## config.mk

```make
export PLATFORM = asap7
export DESIGN_NAME = cam_array_ctrl_flat
export DESIGN_NICKNAME = d
export VERILOG_FILES = /design/src/rtl/cam_array_ctrl_if.sv /design/src/rtl/cam_array_ctrl.sv /design/src/flat_wrapper.sv
export SDC_FILE = /design/constraint.sdc
export NUM_CORES = 1
export LEC_CHECK = 0
export BUFFER_PORTS_ARGS = -buffer_cell BUFx2_ASAP7_75t_R
export CAP_MARGIN = 20
export CORE_UTILIZATION = 37
export CORNER = WC
export DETAILED_ROUTE_END_ITERATION = 8
export PLACE_DENSITY = 0.74
export SLEW_MARGIN = 20
export SYNTH_ARGS = -nofsm -noshare
export SYNTH_HDL_FRONTEND = slang
export SYNTH_SLANG_ARGS = --single-unit
```

## constraint.sdc

```tcl
# times in ps, capacitances in fF
create_clock -name clk -period 400 [get_ports clk]
set_clock_uncertainty 20 [all_clocks]
set_input_delay 60 -clock clk [delete_from_list [all_inputs] [get_ports clk]]
set_output_delay 60 -clock clk [all_outputs]
set_load 0.5 [all_outputs]
```

## src/rtl/cam_array_ctrl_if.sv

```systemverilog
// Request/response handshake bundle between a system-side client and the CAM controller.
// The client uses the master modport and the controller uses the slave modport.
interface cam_array_ctrl_if #(
  parameter int AW    = 3,
  parameter int WIDTH = 8
);
  logic             req_valid;
  logic             req_ready;
  logic             req_op;
  logic [AW-1:0]    req_addr;
  logic [WIDTH-1:0] req_data;
  logic             rsp_valid;
  logic             rsp_ready;
  logic             rsp_hit;
  logic [AW-1:0]    rsp_addr;
  logic             rsp_multi;

  modport master (
    output req_valid, req_op, req_addr, req_data, rsp_ready,
    input  req_ready, rsp_valid, rsp_hit, rsp_addr, rsp_multi
  );

  modport slave (
    input  req_valid, req_op, req_addr, req_data, rsp_ready,
    output req_ready, rsp_valid, rsp_hit, rsp_addr, rsp_multi
  );
endinterface

```

## src/rtl/cam_array_ctrl.sv

```systemverilog
// CAM array controller: sequences word-line write cycles and precharge/evaluate/sample
// search cycles onto a WORDS x WIDTH CAM array, with a priority-encoded search result.
module cam_array_ctrl #(
  parameter int WORDS       = 8,
  parameter int WIDTH       = 8,
  parameter int AW          = $clog2(WORDS),
  parameter int WR_CYCLES   = 2,
  parameter int PRE_CYCLES  = 1,
  parameter int EVAL_CYCLES = 2
) (
  input  logic             clk,
  input  logic             rst_n,
  cam_array_ctrl_if.slave  bus,
  output logic [WIDTH-1:0] DL,
  output logic [WIDTH-1:0] DLB,
  output logic [WORDS-1:0] WLWR,
  output logic [WIDTH-1:0] CAMData,
  output logic             ML_PRE,
  input  logic [WORDS-1:0] MATCH,
  output logic             busy
);

  localparam int MAXC_A = (WR_CYCLES > PRE_CYCLES) ? WR_CYCLES : PRE_CYCLES;
  localparam int MAXC   = (MAXC_A > EVAL_CYCLES) ? MAXC_A : EVAL_CYCLES;
  localparam int CW     = $clog2(MAXC + 1);

  typedef enum logic [2:0] {
    IDLE, WR_SETUP, WR_PULSE, WR_HOLD, S_PRE, S_EVAL, S_SAMPLE, S_RESP
  } state_t;

  state_t           state, state_nx;
  logic [CW-1:0]    cnt, cnt_nx;
  logic [AW-1:0]    addr_q, addr_nx;
  logic [WIDTH-1:0] data_q, data_nx;
  logic             accept;
  logic [WIDTH-1:0] dl_nx, cam_nx;
  logic [WORDS-1:0] wl_nx;

  function automatic logic [AW-1:0] lowest_idx(input logic [WORDS-1:0] m);
    logic [AW-1:0] idx;
    idx = '0;
    for (int i = WORDS - 1; i >= 0; i--) begin
      if (m[i]) idx = AW'(i);
    end
    return idx;
  endfunction

  function automatic logic more_than_one(input logic [WORDS-1:0] m);
    return (m & (m - WORDS'(1))) != '0;
  endfunction

  // Next state and the shared duty-cycle counter, reloaded on every timed-state entry
  always_comb begin
    state_nx = state;
    cnt_nx   = cnt;
    accept   = (state == IDLE) && bus.req_valid;
    case (state)
      IDLE: begin
        if (accept) begin
          if (bus.req_op) begin
            state_nx = WR_SETUP;
          end else begin
            state_nx = S_PRE;
            cnt_nx   = CW'(PRE_CYCLES - 1);
          end
        end
      end
      WR_SETUP: begin
        state_nx = WR_PULSE;
        cnt_nx   = CW'(WR_CYCLES - 1);
      end
      WR_PULSE: begin
        if (cnt == '0) state_nx = WR_HOLD;
        else           cnt_nx   = cnt - CW'(1);
      end
      WR_HOLD:  state_nx = IDLE;
      S_PRE: begin
        if (cnt == '0) begin
          state_nx = S_EVAL;
          cnt_nx   = CW'(EVAL_CYCLES - 1);
        end else begin
          cnt_nx = cnt - CW'(1);
        end
      end
      S_EVAL: begin
        if (cnt == '0) state_nx = S_SAMPLE;
        else           cnt_nx   = cnt - CW'(1);
      end
      S_SAMPLE: state_nx = S_RESP;
      S_RESP: begin
        if (bus.rsp_ready) state_nx = IDLE;
      end
      default:  state_nx = IDLE;
    endcase
  end

  // Outputs are registered from the upcoming state so each flop reflects the state it lives in
  always_comb begin
    addr_nx = accept ? bus.req_addr : addr_q;
    data_nx = accept ? bus.req_data : data_q;
    dl_nx   = '0;
    cam_nx  = '0;
    wl_nx   = '0;
    if (state_nx == WR_SETUP || state_nx == WR_PULSE || state_nx == WR_HOLD) dl_nx = data_nx;
    if (state_nx == WR_PULSE) wl_nx = WORDS'(1) << addr_nx;
    if (state_nx == S_PRE || state_nx == S_EVAL || state_nx == S_SAMPLE) cam_nx = data_nx;
  end

  always_ff @(posedge clk) begin
    addr_q <= addr_nx;
    data_q <= data_nx;
  end

  always_ff @(posedge clk or negedge rst_n) begin
    if (!rst_n) begin
      state         <= IDLE;
      cnt           <= '0;
      DL            <= '0;
      DLB           <= '1;
      WLWR          <= '0;
      CAMData       <= '0;
      ML_PRE        <= 1'b0;
      busy          <= 1'b0;
      bus.req_ready <= 1'b1;
      bus.rsp_valid <= 1'b0;
      bus.rsp_hit   <= 1'b0;
      bus.rsp_addr  <= '0;
      bus.rsp_multi <= 1'b0;
    end else begin
      state         <= state_nx;
      cnt           <= cnt_nx;
      DL            <= dl_nx;
      DLB           <= ~dl_nx;
      WLWR          <= wl_nx;
      CAMData       <= cam_nx;
      ML_PRE        <= (state_nx == S_PRE);
      busy          <= (state_nx != IDLE);
      bus.req_ready <= (state_nx == IDLE);
      bus.rsp_valid <= (state_nx == S_RESP);
      if (state == S_SAMPLE) begin
        bus.rsp_hit   <= |MATCH;
        bus.rsp_addr  <= lowest_idx(MATCH);
        bus.rsp_multi <= more_than_one(MATCH);
      end
    end
  end

endmodule

```

## src/flat_wrapper.sv

```systemverilog
// flat-port wrapper written by rule: the top's interface ports become plain ports
module cam_array_ctrl_flat 
#(
  parameter int WORDS       = 8,
  parameter int WIDTH       = 8,
  parameter int AW          = $clog2(WORDS),
  parameter int WR_CYCLES   = 2,
  parameter int PRE_CYCLES  = 1,
  parameter int EVAL_CYCLES = 2
)
  (clk, rst_n, DL, DLB, WLWR, CAMData, ML_PRE, MATCH, busy, bus_req_valid, bus_req_op, bus_req_addr, bus_req_data, bus_rsp_ready, bus_req_ready, bus_rsp_valid, bus_rsp_hit, bus_rsp_addr, bus_rsp_multi);
  cam_array_ctrl_if #(.AW(AW), .WIDTH(WIDTH)) bus_i ();
  input  logic clk;
  input  logic rst_n;
  output logic [WIDTH-1:0] DL;
  output logic [WIDTH-1:0] DLB;
  output logic [WORDS-1:0] WLWR;
  output logic [WIDTH-1:0] CAMData;
  output logic ML_PRE;
  input  logic [WORDS-1:0] MATCH;
  output logic busy;
  input wire logic [$bits(bus_i.req_valid)-1:0] bus_req_valid;
  input wire logic [$bits(bus_i.req_op)-1:0] bus_req_op;
  input wire logic [$bits(bus_i.req_addr)-1:0] bus_req_addr;
  input wire logic [$bits(bus_i.req_data)-1:0] bus_req_data;
  input wire logic [$bits(bus_i.rsp_ready)-1:0] bus_rsp_ready;
  output wire logic [$bits(bus_i.req_ready)-1:0] bus_req_ready;
  output wire logic [$bits(bus_i.rsp_valid)-1:0] bus_rsp_valid;
  output wire logic [$bits(bus_i.rsp_hit)-1:0] bus_rsp_hit;
  output wire logic [$bits(bus_i.rsp_addr)-1:0] bus_rsp_addr;
  output wire logic [$bits(bus_i.rsp_multi)-1:0] bus_rsp_multi;
  assign bus_i.req_valid = bus_req_valid;
  assign bus_i.req_op = bus_req_op;
  assign bus_i.req_addr = bus_req_addr;
  assign bus_i.req_data = bus_req_data;
  assign bus_i.rsp_ready = bus_rsp_ready;
  assign bus_req_ready = bus_i.req_ready;
  assign bus_rsp_valid = bus_i.rsp_valid;
  assign bus_rsp_hit = bus_i.rsp_hit;
  assign bus_rsp_addr = bus_i.rsp_addr;
  assign bus_rsp_multi = bus_i.rsp_multi;
  cam_array_ctrl #(.WORDS(WORDS), .WIDTH(WIDTH), .AW(AW), .WR_CYCLES(WR_CYCLES), .PRE_CYCLES(PRE_CYCLES), .EVAL_CYCLES(EVAL_CYCLES)) u_core (.clk(clk), .rst_n(rst_n), .bus(bus_i), .DL(DL), .DLB(DLB), .WLWR(WLWR), .CAMData(CAMData), .ML_PRE(ML_PRE), .MATCH(MATCH), .busy(busy));
endmodule
```

==> flow_summary.json <==
{
  "yosysWarnings": 1,
  "finalSetupViolCount": 45,
  "arrival_ps": 488,
  "clk_path_buf_depth": 2,
  "dieArea_sq_um": 145,
  "min_period_ps": 446,
  "status": "complete, but fails checks",
  "final_layout_size_suffix_gt1_share_pct": 46.0,
  "cts_buffers": 9,
  "relSlewSlack_pct": 67.2,
  "vias_per_cell": 5.26,
  "clkTransAtPathRegs_ps": 44,
  "grt_pass1_wl_mm": 1.14,
  "p_comb_share_pct": 59.7,
  "wl_um": 718,
  "cts.sinks": 57,
  "die-width_um": 12.0,
  "fmax_ghz": 2.24,
  "power_frac_seq_pct": 30.2,
  "crit_chain": "BUFx3 -> NAND2x2 -> OR3x1 -> BUFx2 -> AO21x1 -> INVx1 -> AND2x2",
  "p_leak_nw": 558,
  "max_stage_delay_ps": 114,
  "reg2reg_to": "u_core.CAMData[4]$_DFF_PN0_",
  "core-area_sq_um": 97.1,
  "ys_seq_elements": 57,
  "grt_max_degree": 17,
  "r2r_cells": 7,
  "synth-async-reset-ratio_pct": 80.7,
  "drtIter0Drc": 39,
  "grt.overflow.total": 0,
  "whs_path_depth": 4,
  "switching_share_pct": 32.9,
  "period_share_pct": 111,
  "synth_area_per_cell_sq_um": 0.146,
  "worst_pin_slew_ps": 105,
  "finalHoldViolCount": 0,
  "final_nets": 459,
  "worst_slack_ps": -45.9,
  "cp-end-kind": "flop",
  "rsz0062_at_grt": "true",
  "ios": 65,
  "timing.rr.start": "u_core.state[2]$_DFF_PN0_",
  "drc": 0,
  "tns_ps": -1390,
  "ys_seq_area_share_pct": 55.5,
  "crit_start": "u_core.state[2]$_DFF_PN0_",
  "path_delay_family": "buffers and inverters",
  "post_drt_wl_per_cell_um": 1.41,
  "place_area_sq_um": 48.2,
  "crit_cells": 7,
  "cp_num_buf_inv": 3,
  "start_util_pct": 38.3,
  "area_delta_synth_final_pct": 41.3,
  "grt_pass1_vias": 2582,
  "netlist_area_sq_um": 37.2,
  "regToRegSetupSlack_ps": -46,
  "htree_levels": 3,
  "cp_max_fo": 8,
  "powerDensity_nw_per_um2": 14700,
  "startpoint_type": "flop",
  "cts_tree": "built",
  "dp_hpwl_um": 520,
  "num_rows": 36,
  "cp-endpoint": "u_core.CAMData[4]$_DFF_PN0_",
  "ys_types": 37,
  "placement.io_buffers": 64,
  "peakVddDrop_v": 0.00563,
  "globalplace.congestion": 0.521,
  "clockRootBuffer": "BUFx2",
  "ant_nets": 0,
  "hp-class": "in -> reg",
  "slew_violations": 0,
  "dr.pass1.iters": 3,
  "vias": 2688,
  "fin_area_sq_um": 52.6,
  "critPathRequiredTime_ps": 442,
  "ys.flop_type": "DFFASRHQNx1",
  "diodes": 0,
  "intPower_mw": 0.519,
  "clockPowerShare_pct": 10.1,
  "critPathSlowestCell": "DFFASRHQNx1",
  "track_usage_pct": 6.00,
  "clock_latency_ps": 90,
  "path_class": "reg -> reg",
  "synthCells": 254,
  "dieHeight_um": 12.0,
  "drv_cap": 0,
  "p_switching_mw": 0.255,
  "violations": "setup timing"
}
final cells by class:
type	instances	area (sq um)
clock inverters	2	0.146
multi-input cells	123	12.9
repair buffers	132	10.7
tie cells	46	2.01
fillers	485	44.5
inverters	66	3.03
well taps	72	2.10
flip-flops and latches	57	20.6
clock buffers	13	1.08
timing repair:
action / 4_1_cts / 5_1_grt
gates resized for setup: 20 / 19
endpoints found under the hold margin: 24 / 1
gates cloned: 1 / 1
endpoints found under the setup margin: 46 / 47
hold buffers: 5 / 1
pin swaps: 13 / 10
setup buffers: 9 / 11
placed cells by master, fill, tap and decap left out, types with 3 or more instances in the layout:
master,synthesis,layout
TIEHIx1,1,46
AND4x2,3,3
AO21x1,21,20
OA21x2,4,4
DFFHQNx1,11,11
BUFx6f,3,10
AND2x2,14,12
BUFx3,2,22
AO21x2,3,5
AND3x1,13,13
OR3x1,6,6
BUFx2,1,110
DFFASRHQNx1,46,46
BUFx4f,0,3
OR2x4,6,3
OA211x2,3,3
OR2x6,2,5
OR4x1,3,3
INVx3,0,5
INVx2,3,4
NOR2x1,21,20
INVx1,63,59
kinds of logic after synthesis:
family | Yosys count | share of synthesized area, %
flops | 57 | 55.5
xor+xnor | 2 | 0.901
simple gates | 77 | 20.0
other cells | 1 | 0.118
compound gates | 41 | 11.7
fa+ha+maj | 2 | 0.705
buf+inv | 74 | 11.1
routing by layer:
layer  up-vias  wire, um  GRT usage (%)
M5           0        22           1.88
M2        1410       265           12.6
M6           0         0              0
M4          28        78           2.91
M1        1097         -              -
M3         153       352           12.1
M7           -         0              0
how the worst min path moves through the flow:
stage	start	slack (ps)	to
2_1_floorplan	rst_n	-3	u_core.DLB[0]$_DFF_PN1_
3_3_place_gp	u_core.bus.rsp_addr[2]$_DFFE_PN0P_	62	u_core.bus.rsp_addr[2]$_DFFE_PN0P_
3_5_place_dp	u_core.bus.rsp_addr[2]$_DFFE_PN0P_	64	u_core.bus.rsp_addr[2]$_DFFE_PN0P_
4_1_cts	bus_req_data[1]	3	u_core.data_q[1]$_DFF_P_
5_1_grt	bus_req_data[7]	1	u_core.DL[7]$_DFF_PN0_
6_report	bus_req_data[7]	4	u_core.DL[7]$_DFF_PN0_
flip-flops by register name (all words and copies together), names as in the netlist, 3 cells and up:
signal and flops:
u_core.DL 8, u_core.state 3, u_core.WLWR 8, u_core.data_q 8
u_core.addr_q 3, u_core.CAMData 8, u_core.DLB 8, u_core.bus.rsp_addr 3
tightest hold or removal path, delay by kind of cell:
kind	cells	cell delay, ps
AO/OA/AOI/OAI	1	28
buffers and inverters	1	24
AND/OR/NAND/NOR	2	30
power by group through the flow:
stage / logic, mW / registers, mW / clock network [mW]
floorplan: 0.273 / 0.236 / 0
global placement: 0.376 / 0.239 / 0
detailed placement: 0.380 / 0.239 / 0
CTS: 0.421 / 0.234 / 0.0786
global route: 0.485 / 0.237 / 0.0837
finish: 0.463 / 0.234 / 0.0783
Yosys cell counts, drive strengths merged (2+ instances only):
master,n,area [sq um]
XOR2,2,0.335
INV,66,2.93
OAI21,2,0.233
DFFHQN,11,3.21
OA21,4,0.408
OR2,10,1.22
OR3,6,0.525
OA22,2,0.292
DFFASRHQN,46,17.4
AND3,13,1.14
AO21,24,2.14
BUF,8,1.21
NAND2,4,0.408
NOR3,2,0.321
NOR2,21,1.84
MAJ,2,0.262
AND2,14,1.22
OR4,3,0.306
OA211,3,0.350
AND4,4,0.452
metrics by stage:
stage / hold WS [ps] / setup slack (ps) / power, mW / instances / util [%]
floorplan: -2.84 / -19.3 / 0.509 / 299 / -
global placement: 62.4 / -44.4 / 0.614 / 469 / 49.7
detailed placement: 63.5 / -54.6 / 0.619 / 469 / 49.7
CTS: 3.24 / -43.3 / 0.734 / 499 / 52.6
global route: 0.998 / -58.7 / 0.805 / 511 / 54.2
finish: 3.94 / -45.9 / 0.775 / 511 / 54.2
Note: power is estimated with default switching activity, not from simulation.
